**src/rtl/hz_pkg.sv**
```systemverilog
// Shared definitions for the Hz counter / tone generator pair.
package hz_pkg;

  localparam int unsigned DEFAULT_CLK_HZ  = 100_000_000;
  localparam int unsigned HZ_W            = 10;
  localparam int unsigned DEFAULT_BURST_W = 10;
  localparam int unsigned DEFAULT_DIV_W   = 27;

  typedef enum logic [1:0] {
    IDLE   = 2'd0,
    CALC   = 2'd1,
    RUN    = 2'd2,
    FINISH = 2'd3
  } hz_state_t;

endpackage

```
**src/rtl/seq_divider.sv**
```systemverilog
// Restoring unsigned divider: one quotient bit per clk, then one clk to latch.
module seq_divider #(
  parameter int unsigned DVD_W = 27,
  parameter int unsigned DVS_W = 10
) (
  input  logic             clk,
  input  logic             rst_n,
  input  logic             start,
  input  logic             abort,
  input  logic [DVD_W-1:0] dividend,
  input  logic [DVS_W-1:0] divisor,
  output logic [DVD_W-1:0] quotient,
  output logic             busy,
  output logic             done
);

  localparam int unsigned CNT_W = $clog2(DVD_W + 1);

  logic [DVD_W-1:0] dvd_sh;
  logic [DVD_W-1:0] q_sh;
  logic [DVS_W-1:0] dvs;
  logic [DVS_W-1:0] rem;
  logic [CNT_W-1:0] cnt;
  logic [DVS_W:0]   trial_c;
  logic             fits_c;

  // Partial remainder with the next dividend bit shifted in, and the restore decision.
  assign trial_c = {rem, dvd_sh[DVD_W-1]};
  assign fits_c  = (trial_c >= {1'b0, dvs});

  // Iterate DVD_W steps, then present the quotient with a done pulse; start restarts.
  always_ff @(posedge clk or negedge rst_n) begin
    if (!rst_n) begin
      dvd_sh   <= '0;
      q_sh     <= '0;
      dvs      <= '0;
      rem      <= '0;
      cnt      <= '0;
      quotient <= '0;
      busy     <= 1'b0;
      done     <= 1'b0;
    end else begin
      done <= 1'b0;
      if (abort) begin
        busy <= 1'b0;
        cnt  <= '0;
      end else if (start) begin
        dvd_sh <= dividend;
        dvs    <= divisor;
        rem    <= '0;
        q_sh   <= '0;
        cnt    <= '0;
        busy   <= 1'b1;
      end else if (busy) begin
        if (cnt == CNT_W'(DVD_W)) begin
          quotient <= q_sh;
          done     <= 1'b1;
          busy     <= 1'b0;
        end else begin
          dvd_sh <= dvd_sh << 1;
          q_sh   <= {q_sh[DVD_W-2:0], fits_c};
          rem    <= fits_c ? DVS_W'(trial_c - {1'b0, dvs}) : DVS_W'(trial_c);
          cnt    <= cnt + CNT_W'(1);
        end
      end
    end
  end

endmodule

```
**src/rtl/hz_tone_generator.sv**
```systemverilog
// 50%-duty square-wave tone source driven by a binary Hz request.
// Optional: define TONE_SYNC_OUT_EN to add tone_sync, a pulse on every JA2 rise.
module hz_tone_generator #(
  parameter int unsigned CLK_HZ  = hz_pkg::DEFAULT_CLK_HZ,
  parameter int unsigned HZ_W    = hz_pkg::HZ_W,
  parameter int unsigned BURST_W = hz_pkg::DEFAULT_BURST_W,
  parameter int unsigned DIV_W   = hz_pkg::DEFAULT_DIV_W
) (
  input  logic               clk,
  input  logic               rst_n,
  input  logic [HZ_W-1:0]    freq_hz,
  input  logic [BURST_W-1:0] burst_len,
  input  logic               start,
  input  logic               update,
  input  logic               stop,
  output logic               JA2,
  output logic               busy,
  output logic               done,
  output logic [BURST_W-1:0] cycles_sent
`ifdef TONE_SYNC_OUT_EN
  ,
  output logic               tone_sync
`endif
);

  import hz_pkg::*;

  localparam logic [DIV_W-1:0] DIVIDEND = DIV_W'(CLK_HZ / 2);

  hz_state_t          state, state_nxt;
  logic               ja2_nxt, done_nxt, busy_nxt;
  logic [BURST_W-1:0] cyc_nxt, cyc_inc_c, burst_q, burst_nxt;
  logic [DIV_W-1:0]   half_q, half_nxt, phase_q, phase_nxt;
  logic [DIV_W-1:0]   pend_half, pend_half_nxt;
  logic               pend_v, pend_v_nxt;
  logic [DIV_W-1:0]   div_q, div_half_c;
  logic               div_start_c, div_abort_c, div_busy, div_done;
  logic               at_end_c;

  seq_divider #(
    .DVD_W (DIV_W),
    .DVS_W (HZ_W)
  ) u_div (
    .clk      (clk),
    .rst_n    (rst_n),
    .start    (div_start_c),
    .abort    (div_abort_c),
    .dividend (DIVIDEND),
    .divisor  (freq_hz),
    .quotient (div_q),
    .busy     (div_busy),
    .done     (div_done)
  );

  // Half-period clamped to at least one clk; end-of-half detect; saturating cycle count.
  assign div_half_c = (div_q == '0) ? DIV_W'(1) : div_q;
  assign at_end_c   = (phase_q == half_q - DIV_W'(1));
  assign cyc_inc_c  = (cycles_sent == '1) ? cycles_sent : cycles_sent + BURST_W'(1);

  // Next-state and next-output decode; retunes apply only at the start of a new high half.
  always_comb begin
    state_nxt     = state;
    ja2_nxt       = JA2;
    done_nxt      = 1'b0;
    cyc_nxt       = cycles_sent;
    burst_nxt     = burst_q;
    half_nxt      = half_q;
    phase_nxt     = phase_q;
    pend_v_nxt    = pend_v;
    pend_half_nxt = pend_half;
    div_start_c   = 1'b0;
    div_abort_c   = 1'b0;
    case (state)
      IDLE: begin
        if (start && (freq_hz != '0)) begin
          burst_nxt   = burst_len;
          cyc_nxt     = '0;
          pend_v_nxt  = 1'b0;
          div_start_c = 1'b1;
          state_nxt   = CALC;
        end
      end
      CALC: begin
        if (stop) begin
          div_abort_c = div_busy;
          done_nxt    = 1'b1;
          ja2_nxt     = 1'b0;
          cyc_nxt     = '0;
          state_nxt   = IDLE;
        end else if (div_done) begin
          half_nxt  = div_half_c;
          phase_nxt = '0;
          ja2_nxt   = 1'b1;
          state_nxt = RUN;
        end
      end
      RUN, FINISH: begin
        if (state == RUN) begin
          if (stop) begin
            state_nxt = FINISH;
          end else if (update && (freq_hz != '0)) begin
            div_start_c = 1'b1;
          end
        end
        if (at_end_c) begin
          phase_nxt = '0;
          if (JA2) begin
            ja2_nxt = 1'b0;
            cyc_nxt = cyc_inc_c;
            if ((burst_q != '0) && (cyc_inc_c == burst_q)) begin
              done_nxt  = 1'b1;
              state_nxt = IDLE;
            end
          end else if (state == FINISH) begin
            done_nxt  = 1'b1;
            state_nxt = IDLE;
          end else begin
            ja2_nxt = 1'b1;
            if (pend_v) begin
              half_nxt   = pend_half;
              pend_v_nxt = 1'b0;
            end
          end
        end else begin
          phase_nxt = phase_q + DIV_W'(1);
        end
        if (state_nxt == IDLE) begin
          div_start_c = 1'b0;
          div_abort_c = div_busy;
          pend_v_nxt  = 1'b0;
        end else if ((state == RUN) && div_done) begin
          pend_v_nxt    = 1'b1;
          pend_half_nxt = div_half_c;
        end
      end
      default: begin
        state_nxt = IDLE;
        ja2_nxt   = 1'b0;
      end
    endcase
    busy_nxt = (state_nxt != IDLE);
  end

  // State and output registers; reset drops JA2 immediately.
  always_ff @(posedge clk or negedge rst_n) begin
    if (!rst_n) begin
      state       <= IDLE;
      JA2         <= 1'b0;
      busy        <= 1'b0;
      done        <= 1'b0;
      cycles_sent <= '0;
      burst_q     <= '0;
      half_q      <= DIV_W'(1);
      phase_q     <= '0;
      pend_v      <= 1'b0;
      pend_half   <= '0;
    end else begin
      state       <= state_nxt;
      JA2         <= ja2_nxt;
      busy        <= busy_nxt;
      done        <= done_nxt;
      cycles_sent <= cyc_nxt;
      burst_q     <= burst_nxt;
      half_q      <= half_nxt;
      phase_q     <= phase_nxt;
      pend_v      <= pend_v_nxt;
      pend_half   <= pend_half_nxt;
    end
  end

`ifdef TONE_SYNC_OUT_EN
  // Trigger pulse aligned with each JA2 rise.
  always_ff @(posedge clk or negedge rst_n) begin
    if (!rst_n) begin
      tone_sync <= 1'b0;
    end else begin
      tone_sync <= ja2_nxt & ~JA2;
    end
  end
`endif

endmodule

```
**config.mk**
```make
export PLATFORM = asap7
export DESIGN_NAME = hz_tone_generator
export DESIGN_NICKNAME = d
export VERILOG_FILES = /design/src/rtl/hz_pkg.sv /design/src/rtl/seq_divider.sv /design/src/rtl/hz_tone_generator.sv
export SDC_FILE = /design/constraint.sdc
export NUM_CORES = 1
export LEC_CHECK = 0
export BUFFER_PORTS_ARGS = -buffer_cell BUFx3_ASAP7_75t_R
export CAP_MARGIN = 20
export CELL_PAD_IN_SITES_DETAIL_PLACEMENT = 0
export CELL_PAD_IN_SITES_GLOBAL_PLACEMENT = 1
export CORE_ASPECT_RATIO = 0.9
export CORE_MARGIN = 1
export CORE_UTILIZATION = 46
export CORNER = BC
export DETAILED_ROUTE_END_ITERATION = 7
export PLACE_DENSITY = 0.77
export RECOVER_POWER = 25
export SLEW_MARGIN = 20
export SYNTH_ARGS = -nofsm -noshare
export SYNTH_HDL_FRONTEND = slang
export SYNTH_SLANG_ARGS = --single-unit
```
**constraint.sdc**
```tcl
# times in ps, capacitances in fF
create_clock -name clk -period 340 [get_ports clk]
set_clock_uncertainty 5 [all_clocks]
set_input_delay 68 -clock clk [delete_from_list [all_inputs] [get_ports clk]]
set_output_delay 68 -clock clk [all_outputs]
set_load 0.5 [all_outputs]
```
-- Yosys cells after proc, flatten, opt, wreduce, memory -nomap -nowiden
Cells that the tools add are included.
- add/subtract/negate cells: 5
- eq/ne operators: 22
- bitwise logic cells: 3
- reduce and logical (&&, ||, !) cells: 26
- order comparisons: 1
- multiplexer cells: 79
- operators by type and width (kind ; count):
    two-way mux 27 bit ; 16
    case mux 27 bit (2 select lines) ; 2
    two-way mux 10 bit ; 9
    two-way mux 1 bit ; 31
    case mux 10 bit (3 select lines) ; 1
    adder 27 x 1 -> 27 bit (second input constant) ; 1
    equality test 27 bit ; 1
    logical NOT 27 bit ; 1
    subtractor 27 x 1 -> 27 bit (second input constant) ; 1
    two-way mux 2 bit ; 10
    two-way mux 5 bit ; 4
    nonzero test 10 bit ; 2
    != test 2 bit (second input constant) ; 9
    != test 4 bit (second input constant) ; 3
    AND reduction 3 bit ; 4
    greater-or-equal comparator 11 x 10 -> 1 bit ; 1
    adder 10 x 1 -> 10 bit (second input constant) ; 1
    equality test 10 bit ; 1
    equality test 10 bit (second input constant) ; 1
    case mux 1 bit (2 select lines) ; 5
    subtractor 10 bit ; 1
    AND reduction 4 bit ; 2
    nonzero test 2 bit ; 4
    AND reduction 7 bit ; 1
    other kinds (15) ; 24
- input bits: 25
- output and inout port bits: 13
- word-level logic and storage cells: 154
- flip-flop bits (word level): 215

-- Depth between registers and ports, before layout
Gate-level depths: netlist of run 1.
- depth in word-level cells: 13
- gate-level depth with buffers: 18
- mapped depth without buffers: 17

-- Cells and area by module
Synthesis of run 1 repeated with hierarchy kept, for this count alone.
- cells, all modules: 1207
- area total of the unflattened synthesis: 182.614 sq um
- by module, submodules not included (module ; instances ; sequential area each (sq um) ; cells an instance ; area each (sq um)):
    hz_tone_generator ; 1 ; 40.562 ; 713 ; 103.518
    seq_divider ; 1 ; 40.941 ; 494 ; 79.096

-- Worst setup path before layout of run 1
Ideal clock, no wire load.
- kind: reg2reg
- start: reg u_div.dvs[0]
- end: reg u_div.rem[5]
- period minus slack after synthesis: 390.0 ps
- cell stages (with the launch flop): 19
- buffers on the path: 1
- setup slack: -50.0 ps
- setup time: 14.8 ps
- required time: 320.2 ps
- data arrival time: 370.3 ps
- cells stage by stage: DFFASRHQNx1 -> INVx1 -> AND2x2 -> FAx1 -> INVx1 -> FAx1 -> MAJx2 -> MAJx2 -> MAJx2 -> MAJx2 -> MAJx2 -> MAJx2 -> FAx1 -> NAND2x1 -> BUFx2 -> AND2x2 -> XNOR2x2 -> NAND2x1 -> OA211x2
- word-level cells in the longest chain between the ends: 5
- elaborated cells on any way between the ends: 6
- those cells by class: add/sub: 1; order compare: 1; mux: 4
- RTL lines (item ; RTL line ; RTL):
    start: declaration ; seq_divider.sv:21 ; logic [DVS_W-1:0] dvs;
    start signal: assignment ; seq_divider.sv:49 ; dvs <= divisor;
    subtractor 10 bit or greater-or-equal comparator 11 x 10 -> 1 bit (tied branches) ; seq_divider.sv:62, seq_divider.sv:29 ;
    two-way mux 10 bit (*) ; seq_divider.sv:62 ; rem <= fits_c ? DVS_W'(trial_c - {1'b0, dvs}) : DVS_W'(trial_c);
    two-way mux 10 bit (*) ; seq_divider.sv:55 ; if (cnt == CNT_W'(DVD_W)) begin
    two-way mux 10 bit (*) ; seq_divider.sv:54 ; end else if (busy) begin
    two-way mux 10 bit (*) ; seq_divider.sv:47 ; end else if (start) begin
    end signal: assignment ; seq_divider.sv:62 ;
    end: declaration ; seq_divider.sv:22 ; logic [DVS_W-1:0] rem;
Mark *: on every way between the ends. The rest lies on a longest branch, timed or not. The select of a mux whose other input is x is not followed.
A chain may end at the register's enable or synchronous reset.

-- Worst setup path in the final report of run 1
- start: reg half_q[6]
- end: reg u_div.dvd_sh[8]
- word-level cells in the longest chain between the ends: 9
- elaborated cells on any way between the ends: 14
- those cells by class: add/sub: 1; eq/ne: 2; mux: 7; bitwise: 1; reduce/logical: 3
- RTL lines (item ; RTL line ; RTL):
    start: declaration ; hz_tone_generator.sv:33 ; logic [DIV_W-1:0] half_q, half_nxt, phase_q, phase_nxt;
    start signal: assignment ; hz_tone_generator.sv:164 ; half_q <= half_nxt;
    subtractor 27 x 1 -> 27 bit (*) ; hz_tone_generator.sv:57 ; assign at_end_c = (phase_q == half_q - DIV_W'(1));
    equality test 27 bit (*) ; hz_tone_generator.sv:57 ;
    two-way mux 2 bit (*) ; hz_tone_generator.sv:105 ; if (at_end_c) begin
    two-way mux 2 bit (*) ; hz_tone_generator.sv:73 ; case (state)
    logical NOT 2 bit (*) ; hz_tone_generator.sv:127 ; if (state_nxt == IDLE) begin
    two-way mux 1 bit ; hz_tone_generator.sv:127 ;
    case mux 1 bit (2 select lines) ; hz_tone_generator.sv:73 ;
    != test 2 bit (no line), or another cell as far along ; n/a ;
    AND reduction 3 bit (no line) ; n/a ;
    end signal: assignment ; seq_divider.sv:48 ; dvd_sh <= dividend;
    end signal: assignment ; seq_divider.sv:60 ; dvd_sh <= dvd_sh << 1;
    end: declaration ; seq_divider.sv:19 ; logic [DVD_W-1:0] dvd_sh;
Marks and branches as above.

==> run_results.csv, run 1 <==
group,metric,value,unit
yosys,syn-mean-instance-area,0.142,um2
power,total_power,3390,uW
grt,grt_util_m3,18.5,%
setup_path,rrSetupSlack,-43,ps
hold_path,hold_depth,4,
drt,drt_wl_total,3480,um
placement,portBuffers,37,
setup_path,timing.rr.end,"u_div.dvd_sh[8]$_DFFE_PN0P_",
drt,vias_per_cell,6.87,
grt,first_global_vias,11239,
drt,wl_per_cell,1.91,um
yosys,synth_cell_types,39,
timing,period_minus_slack,383,ps
clocking,cts_root_buf,"BUFx4",
clocking,clk_pin_slew,13,ps
setup_path,cp_max_fo,8,
setup_path,cp.required,392,ps
drt,drt_first_pass_iters,6,
finish,ff_latch_area,78.8,um2
setup_path,worstSetupStartpointType,"register",
hold_path,min_path_type,"input pin to register",
placement,dp.cells,1707,
yosys,yosys.area.top_type_share,45.0,%
floorplan,die_w,22.6,um
timing,hold_viol,0,
yosys,synth_area_leader_cell,"DFFASRHQNx1",
setup_path,worstSetupPathType,"register to register",
outcome,status,"finished, violations left",
power,power_leakage,0.140,uW
outcome,violations,"negative setup slack",
grt,grt-busiest-layer,"M2",
yosys,yosysWarnings,1,
drt,drcViolationCount,0,
clocking,cts_max_path_buffers,3,
floorplan,rows,68,
timing,rsz0062_at_grt,"yes",
timing,fmax,2610,MHz
setup_path,rr_worst_depth,13,
finish,antennaDiodeCount,0,
timing,drv_slew,0,
setup_path,cpPeakStageDelay,43,ps
hold_path,min_delay_worst_endpoint,"u_div.dvs[4]$_DFFE_PN0P_",
timing,post-route-period-util,113,%
timing,tns,-4367,ps
clocking,htreeDepth,1,
finish,drive_gt1_share,40.1,%
setup_path,cp_cell_sequence,"AND4x2 -> AND4x2 -> AND4x1 -> XNOR2x2 -> NOR2x1 -> BUFx3 -> AND5x2 -> OA211x2 -> OA31x2 -> BUFx6f -> BUFx12f -> BUFx12f -> OA211x2",
clocking,cts_tree,"built",
yosys,async_flop_share,100,%
drt,dr_total_vias,12481,
yosys,synth_flop_cell,"DFFASRHQNx1",
floorplan,design.core.area,377,um2
timing,fin_ws,-43.0,ps
placement,dp.final_hpwl,2450,um
floorplan,die_y,20.5,um
finish,fin_cells,1817,
flow_run,maxCapViolCount,0,
drt,ant_nets,0,
timing,slew_headroom,37.7,%
floorplan,start_util,46.5,%
yosys,ys_seq_area_share,45.0,%
grt,m2_usage,22.9,%
finish,fin_util,59.0,%
finish,syn2layout_area_growth,27.1,%
clocking,numCtsBuffers,25,
finish,multiInputGateArea,87.8,um2
floorplan,die_area,463,um2
placement,place.gp.congestion,0.570,
power,p_per_area,15200,nW/um2
hold_path,hp-start,"freq_hz[4]",
setup_path,end_kind,"register",
yosys,netlist_instances,1232,
placement,dp_slack,-35.4,ps
drt,drt_iter0_markers,282,
grt,use_m4,1.54,%
floorplan,ioPinCount,38,
yosys,ys_seq_elements,208,
setup_path,worstPathArrival,435,ps
yosys,syn-cell-area,175,um2
grt,grt_overflow,0,
clocking,clkSinkCount,208,
grt,grtUsageTotal,9.10,%
yosys,synth_area_leaders,"DFFASRHQNx1, NAND2x1, OA21x2",
clocking,insertion_delay,75,ps
grt,grt_pass1_wl,5560,um
timing,setup-violations-final,176,
timing,tightest_slew,199,ps
grt,grt_max_degree,53,
finish,nFillCells,1944,
setup_path,critPathSlowestCell,"DFFASRHQNx1",
setup_path,r2r_start,"half_q[6]$_DFFE_PN0P_",
finish,layout.nets,1692,
power,peakVddDrop,6030,uV
-- power breakdown --
part	switching, uW	total [uW]	internal [uW]
Clock	336	832	496
Combinational	599	1440	839
Sequential	167	1120	951
Total	1100	3390	2290
-- worst max-delay path by stage --
stage	end	slack (ps)	cells after the start	start
after global routing	u_div.rem[6]$_DFFE_PN0P_	-51	17	u_div.dvs[0]$_DFFE_PN0P_
after detailed placement	u_div.rem[9]$_DFFE_PN0P_	-35	17	u_div.dvs[0]$_DFFE_PN0P_
after CTS	u_div.rem[9]$_DFFE_PN0P_	-36	17	u_div.dvs[0]$_DFFE_PN0P_
after floorplan	u_div.rem[5]$_DFFE_PN0P_	-46	18	u_div.dvs[0]$_DFFE_PN0P_
final	u_div.dvd_sh[8]$_DFFE_PN0P_	-43	13	half_q[6]$_DFFE_PN0P_
after global placement	u_div.rem[9]$_DFFE_PN0P_	-34	17	u_div.dvs[0]$_DFFE_PN0P_
-- cell usage after synthesis, types with 8 or more instances --
cell type	count
OAI21x1	31
OR3x1	20
NAND2x1	142
AND4x1	27
XNOR2x2	36
OR2x2	29
OR5x1	8
OA21x2	100
MAJx2	8
AOI21x1	40
OA211x2	52
DFFASRHQNx1	208
BUFx3	14
NOR2x1	51
AO221x1	9
AND5x1	13
XOR2x2	18
AND3x1	65
AND2x2	35
AO21x1	66
BUFx2	50
OR4x1	15
INVx1	154
-- routing by layer --
layer  routed length (um)  vias to the layer above  share of wire (%)
M5                     81                        0                2.3
M1                      -                     4804                  -
M6                      0                        0                  0
M2                   1430                     7000                 41
M4                    257                       82                7.4
M3                   1710                      595                 49
M7                      0                        -                  0
-- stage by stage --
step           cell area (um2)  hold slack, ps
3_5_place_dp               203            35.8
2_1_floorplan              188            33.9
6_report                   222            11.1
4_1_cts                    218            1.77
3_3_place_gp               203            34.8
5_1_grt                    222            6.90
-- cell usage in the layout (no fill, tap or decap), drive strengths merged, types with 28 or more instances in the layout --
cell / n
BUF: 312
DFFASRHQN: 208
TIEHI: 208
INV: 156
NAND2: 143
OA21: 100
AO21: 66
AND3: 65
OA211: 52
NOR2: 51
AOI21: 40
XNOR2: 36
AND2: 35
OAI21: 31
OR2: 29
AND4: 28
-- cells by family (layout without fill, tap and decap cells) --
family,count (synthesis),in the layout,share of synthesized area [%]
XOR/XNOR,54,54,4.95
AO/OA/AOI/OAI,320,321,20.0
adder cells (fa/ha/maj),11,11,0.949
flip-flops,208,208,45.0
AND/OR/NAND/NOR,411,411,21.5
other,1,208,0.0250
buffers and inverters,227,468,7.48
-- flip-flops by register name (all words and copies together) (netlist names) --
register	count
phase_q	27
u_div.dvd_sh	20
u_div.busy	1
JA2	1
u_div.done	1
u_div.dvs	10
u_div.rem	10
busy	1
state	2
done	1
u_div.q_sh	27
half_q	27
pend_half	27
u_div.cnt	5
u_div.quotient	27
cycles_sent	10
burst_q	10
pend_v	1
-- cell type report --
type | instances | share of cell area (%)
multi-input combinational | 797 | 39.5
sequential | 208 | 35.4
timing repair buffer | 270 | 13.1
tie | 208 | 4.09
inverter | 154 | 3.03
clock buffer | 42 | 2.98
tap | 136 | 1.78
clock inverter | 2 | 0.0655
-- critical path: cells and delay by family (launching register included) --
kind | cells | cell delay [ps]
AOI/OAI and AO/OA | 3 | 77
buffers and inverters | 4 | 64
and+or+nand+nor | 5 | 141
DFF | 1 | 43
xor gates and xnor gates | 1 | 26
-- timing repair --
item / 4_1_cts / 5_1_grt
cloned: 16 / 6
pin swaps: 22 / 34
endpoints found under the hold margin: 10 / 6
resized for setup: 82 / 73
hold buffers: 10 / 1
setup buffers: 23 / 17
endpoints found under the setup margin: 183 / 186
No activity file was read; power rests on OpenSTA's default activity.
==> inputs of run 2 (changes only) <==
- SETUP_SLACK_MARGIN: default -> 5.0
==> run_results.csv, run 2 (same netlist as run 1, synthesis figures left out) <==
group,metric,value,unit
timing,whs,9.89,ps
outcome,status,"finished, violations left",
drt,drt_iter0_markers,212,
floorplan,design.core.area,377,um2
grt,grt_overflow,0,
finish,drive_gt1_share,41.7,%
drt,drt_wl_total,3520,um
finish,nFillCells,1966,
hold_path,min_path_type,"input pin to async pin",
setup_path,critical_path.endpoint,"u_div.rem[6]$_DFFE_PN0P_",
power,peakVddDrop,6370,uV
setup_path,worstPathArrival,441,ps
timing,tns,-5942,ps
setup_path,worstSetupStartpointType,"register",
setup_path,rr_worst_depth,17,
floorplan,die_w,22.6,um
grt,grt_pass1_wl,5690,um
floorplan,rows,68,
finish,layout.nets,1711,
drt,ant_nets,0,
setup_path,worstSetupPathType,"register to register",
finish,multiInputGateArea,89.8,um2
flow_run,maxCapViolCount,0,
timing,period_minus_slack,388,ps
floorplan,die_area,463,um2
grt,grt_max_degree,66,
timing,fmax,2580,MHz
drt,vias_per_cell,6.88,
clocking,cts_tree,"built",
power,total_power,3460,uW
timing,drv_slew,0,
setup_path,cp.required,394,ps
setup_path,cp_max_fo,8,
power,power_leakage,0.149,uW
drt,drt_first_pass_iters,4,
finish,ff_latch_area,78.8,um2
finish,antennaDiodeCount,0,
placement,portBuffers,37,
finish,mostFrequentLayoutCells,"DFFASRHQNx1, TIEHIx1, BUFx3, INVx1, OA21x2",
drt,dr_total_vias,12616,
timing,setup-violations-final,166,
drt,wl_per_cell,1.92,um
drt,drcViolationCount,0,
setup_path,r2r_start,"u_div.dvs[0]$_DFFE_PN0P_",
clocking,numCtsBuffers,25,
finish,syn2layout_area_growth,29.8,%
setup_path,timing.rr.end,"u_div.rem[6]$_DFFE_PN0P_",
timing,hold_viol,0,
setup_path,rrSetupSlack,-48,ps
clocking,cts_max_path_buffers,3,
grt,grtUsageTotal,9.25,%
clocking,htreeDepth,1,
floorplan,die_y,20.5,um
finish,fin_area,227,um2
timing,post-route-period-util,114,%
clocking,clkSinkCount,208,
timing,fin_ws,-47.5,ps
power,p_per_area,15200,nW/um2
setup_path,startpoint,"u_div.dvs[0]$_DFFE_PN0P_",
placement,place.gp.congestion,0.573,
clocking,cts_root_buf,"BUFx4",
placement,dpl_cell_area,204,um2
setup_path,end_kind,"register",
floorplan,start_util,46.5,%
floorplan,ioPinCount,38,
outcome,violations,"negative setup slack",
clocking,insertion_delay,75,ps
clocking,clk_pin_slew,12,ps
placement,dp.final_hpwl,2400,um
grt,first_global_vias,11554,
timing,tightest_slew,248,ps
timing,slew_headroom,22.5,%
timing,rsz0062_at_grt,"yes",
run 2: repair_timing:
action / in CTS / in global routing
gates cloned: 23 / 4
setup endpoints to repair: 170 / 172
setup buffers: 24 / 24
hold buffers: 11 / 0
gates resized for setup: 121 / 74
endpoints found under the hold margin: 32 / 0
pin swaps: 45 / 58
run 2: how the worst min path moves through the flow:
stage | start | endpoint | slack (ps)
after floorplan | u_div.dvd_sh[7]$_DFFE_PN0P_ | u_div.dvd_sh[7]$_DFFE_PN0P_ | 34
after global placement | u_div.dvd_sh[7]$_DFFE_PN0P_ | u_div.dvd_sh[7]$_DFFE_PN0P_ | 35
after detailed placement | u_div.dvd_sh[7]$_DFFE_PN0P_ | u_div.dvd_sh[7]$_DFFE_PN0P_ | 35
after CTS | rst_n | cycles_sent[0]$_DFFE_PN0P_ | 5
after global routing | burst_len[6] | burst_q[6]$_DFFE_PN0P_ | 7
final | rst_n | cycles_sent[0]$_DFFE_PN0P_ | 10
run 2: power by group:
part	internal, uW	switching, uW	total (uW)	leakage [uW]
clock network	496	334	830	0.00576
registers	952	188	1140	0.0231
logic	874	620	1490	0.120
total	2320	1140	3460	0.149
run 2: per-layer routing:
layer / wire length [um] / GRT usage (%) / vias to the layer above / share of wire, %
M1: - / - / 4843 / -
M5: 87 / 1.48 / 0 / 2.5
M3: 1770 / 18.9 / 531 / 50
M7: 0 / 0 / - / 0
M6: 0 / 0 / 0 / 0
M2: 1420 / 23.3 / 7162 / 40
M4: 242 / 1.39 / 80 / 6.9
run 2: area by class of cell:
cell class	instances	area share (%)
inverters	154	2.97
repair buffers	288	14.1
clock buffers	41	2.89
flip-flops and latches	208	34.7
clock inverters	2	0.0642
multi-input cells	798	39.5
well taps	136	1.75
tie cells	208	4.00
run 2: per-stage QoR:
stage / util (%) / cells / setup WS [ps]
final: 60.3 / 1835 / -47.5
after global routing: 60.3 / 1835 / -56.9
after CTS: 59.0 / 1817 / -46.5
after detailed placement: 54.2 / 1716 / -46.3
after global placement: 54.2 / 1716 / -44.5
after floorplan: - / 1439 / -46.2
run 2: worst max-delay path, cell delays in order (launching register included):
cell and delay (ps):
DFFASRHQNx1 42, INVx1 11, AND2x2 17, FAx1 16, INVx1 15, FAx1 20
MAJx2 25, MAJx2 21, MAJx2 20, MAJx2 21, MAJx2 21, MAJx2 22
FAx1 22, NAND2x1 24, AND2x2 24, XNOR2x2 18, NAND2x1 7, OA211x2 19
==> inputs of run 3 (changes only) <==
- CORE_UTILIZATION: 46 -> 47
- PLACE_DENSITY: 0.77 -> 0.78
- SYNTH_HIERARCHICAL: default -> 1
- SYNTH_MINIMUM_KEEP_SIZE: default -> 0
==> run_results.csv, run 3 <==
group,metric,value,unit
outcome,status,"finished, violations left",
outcome,violations,"negative setup slack",
setup_path,worstSetupStartpointType,"register",
timing,slew_headroom,34.1,%
yosys,netlist_instances,1207,
finish,drive_gt1_share,38.5,%
clocking,htreeDepth,1,
hold_path,min_path_type,"input pin to register",
floorplan,die_area,471,um2
yosys,yosysWarnings,33,
setup_path,critPathSlowestCell,"DFFASRHQNx1",
hold_path,hold_depth,3,
drt,drcViolationCount,0,
drt,vias_per_cell,7.07,
drt,drt_iter0_markers,300,
yosys,synth_area_leaders,"DFFASRHQNx1, OA21x2, NAND2x1",
drt,wl_m2,1480,um
placement,dp_slack,-59.0,ps
setup_path,r2r_start,"half_q[0]$_DFFE_PN1P_",
setup_path,rrSetupSlack,-53,ps
timing,period_minus_slack,393,ps
finish,fin_util,59.4,%
yosys,ys_top_cells_by_count,"DFFASRHQNx1, NAND2x1, OA21x2",
timing,hold_viol,0,
hold_path,min_delay_worst_endpoint,"burst_q[5]$_DFFE_PN0P_",
placement,portBuffers,37,
power,peakVddDrop,4970,uV
yosys,syn-mean-instance-area,0.151,um2
timing,fmax,2540,MHz
hold_path,hp-start,"burst_len[5]",
timing,setup-violations-final,108,
drt,wl_per_cell,1.94,um
finish,layout.nets,1700,
placement,dp.final_hpwl,2480,um
setup_path,cpPeakStageDelay,53,ps
grt,grt_pass1_wl,5550,um
setup_path,worstSetupPathType,"register to register",
timing,post-route-period-util,116,%
timing,rsz0062_at_grt,"yes",
floorplan,ioPinCount,38,
finish,antennaDiodeCount,0,
setup_path,end_kind,"register",
finish,mostFrequentLayoutCell,"TIEHIx1",
setup_path,rr_worst_depth,14,
placement,dp.cells,1710,
yosys,synth_area_leader_cell,"DFFASRHQNx1",
grt,grt_max_degree,70,
setup_path,cp_top_family,"simple AND/OR/NAND/NOR gates",
drt,drt_wl_total,3550,um
timing,tightest_slew,211,ps
finish,mostFrequentLayoutCells,"TIEHIx1, DFFASRHQNx1, BUFx3, NAND2x1, OA21x2",
drt,ant_nets,0,
drt,drt_first_pass_iters,4,
drt,wl_m3,1700,um
setup_path,cp_cell_sequence,"AND4x2 -> AND3x1 -> OA222x2 -> AND5x2 -> AND5x1 -> AND4x2 -> AND3x1 -> OR2x2 -> AND2x4 -> NOR2x2 -> AND3x4 -> BUFx6f -> NAND2x1 -> OA21x2",
floorplan,die_w,22.8,um
timing,fin_ws,-53.5,ps
drt,dr_total_vias,12939,
finish,fin_cells,1829,
flow_run,maxCapViolCount,0,
timing,drv_slew,0,
clocking,insertion_delay,75,ps
drt,wl_m4,279,um
floorplan,start_util,48.0,%
floorplan,die_y,20.7,um
yosys,yosys.area.top_type_share,44.6,%
yosys,syn-cell-area,183,um2
finish,syn2layout_area_growth,23.8,%
floorplan,rows,68,
placement,place.gp.congestion,0.562,
setup_path,timing.rr.end,"u_div/quotient[12]$_DFFE_PN0P_",
clocking,cts_root_buf,"BUFx4",
power,power_leakage,0.142,uW
yosys,yosysMostFrequentCell,"DFFASRHQNx1",
power,total_power,2740,uW
yosys,ys_seq_elements,215,
yosys,synth_cell_types,54,
clocking,numCtsBuffers,26,
setup_path,cp_num_buf_inv,1,
setup_path,cp.required,393,ps
clocking,cts_tree,"built",
power,p_per_area,12100,nW/um2
setup_path,cp.depth,14,
setup_path,cp_max_fo,6,
grt,grtUsageTotal,8.77,%
floorplan,design.core.area,381,um2
clocking,clk_pin_slew,12,ps
yosys,async_flop_share,100,%
timing,tns,-4934,ps
setup_path,worstPathArrival,446,ps
grt,grt_overflow,0,
grt,first_global_vias,11201,
setup_path,startpoint,"half_q[0]$_DFFE_PN1P_",
yosys,synth_flop_cell,"DFFASRHQNx1",
clocking,cts_max_path_buffers,3,
yosys,ys_seq_area_share,44.6,%
clocking,clkSinkCount,215,
-- run 3: changes by cell type after synthesis, sizes merged, moves of 7 or more --
cell / before / now
INV: 154 / 95
OAI22: 0 / 28
OA21: 100 / 120
AND3: 65 / 48
OR3: 20 / 37
NOR2: 51 / 37
OA211: 52 / 38
AOI21: 40 / 53
AO32: 5 / 17
OR2: 29 / 17
OR4: 15 / 24
AO21: 66 / 59
DFFASRHQN: 208 / 215
-- run 3: area by class of cell --
type,count,area (um2)
Multi-Input combinational cell,825,92.1
Fill cell,1983,155
Clock buffer,44,7.06
Inverter,95,4.30
Clock inverter,3,0.219
Tie cell,242,10.6
Tap cell,136,3.97
Sequential cell,215,81.5
Timing Repair Buffer,269,26.4
-- run 3: timing repair --
item / CTS / global route
pin swaps: 5 / 37
setup endpoints to repair: 182 / 184
hold endpoints to repair: 36 / 0
setup buffers: 12 / 18
cloned: 5 / 17
hold buffers: 21 / 0
gates resized for setup: 50 / 66
-- run 3: stage by stage --
| stage | hold WS, ps | cell area [um2] |
|---|---|---|
| floorplan | 32.2 | 195 |
| detailed placement | 33.5 | 209 |
| CTS | 6.27 | 221 |
| finish | 11.9 | 226 |
| global route | 4.15 | 226 |
| global placement | 33.2 | 209 |
-- run 3: logic make-up (layout without fill, tap and decap cells) --
family,after synthesis,count (layout),synth area share (%)
AND/OR/NAND/NOR,387,393,20.3
AO/OA/AOI/OAI,373,374,23.4
flip-flops,215,215,44.6
buffers and inverters,171,411,6.51
XOR/XNOR,54,54,4.77
adder cells (fa/ha/maj),4,4,0.327
other,3,242,0.0719
-- run 3: how the worst max path moves through the flow --
| stage | slack (ps) | endpoint |
|---|---|---|
| after detailed placement | -59 | u_div/quotient[20]$_DFFE_PN0P_ |
| after floorplan | -59 | u_div/quotient[21]$_DFFE_PN0P_ |
| after CTS | -48 | u_div/quotient[26]$_DFFE_PN0P_ |
| after global placement | -55 | u_div/quotient[25]$_DFFE_PN0P_ |
| final | -53 | u_div/quotient[12]$_DFFE_PN0P_ |
| after global routing | -62 | u_div/quotient[5]$_DFFE_PN0P_ |
-- run 3: metal layers --
layer / track usage, % / vias up
M1: - / 4932
M2: 23.5 / 7321
M3: 16.6 / 617
M4: 1.47 / 67
M5: 1.59 / 2
M6: 0 / 0
M7: 0 / -
-- run 3: power by group --
group	internal [uW]	leakage [uW]	switching, uW
combinational	435	0.112	434
sequential	854	0.0238	134
clock	535	0.00625	349
-- run 3: worst reg2reg max path, stage delays in order, from the launching register on --
cell,delay (ps)
DFFASRHQNx1,53
AND4x2,37
AND3x1,21
OA222x2,26
AND5x2,30
AND5x1,27
AND4x2,32
AND3x1,24
OR2x2,19
AND2x4,18
NOR2x2,8
AND3x4,27
BUFx6f,24
NAND2x1,9
OA21x2,17
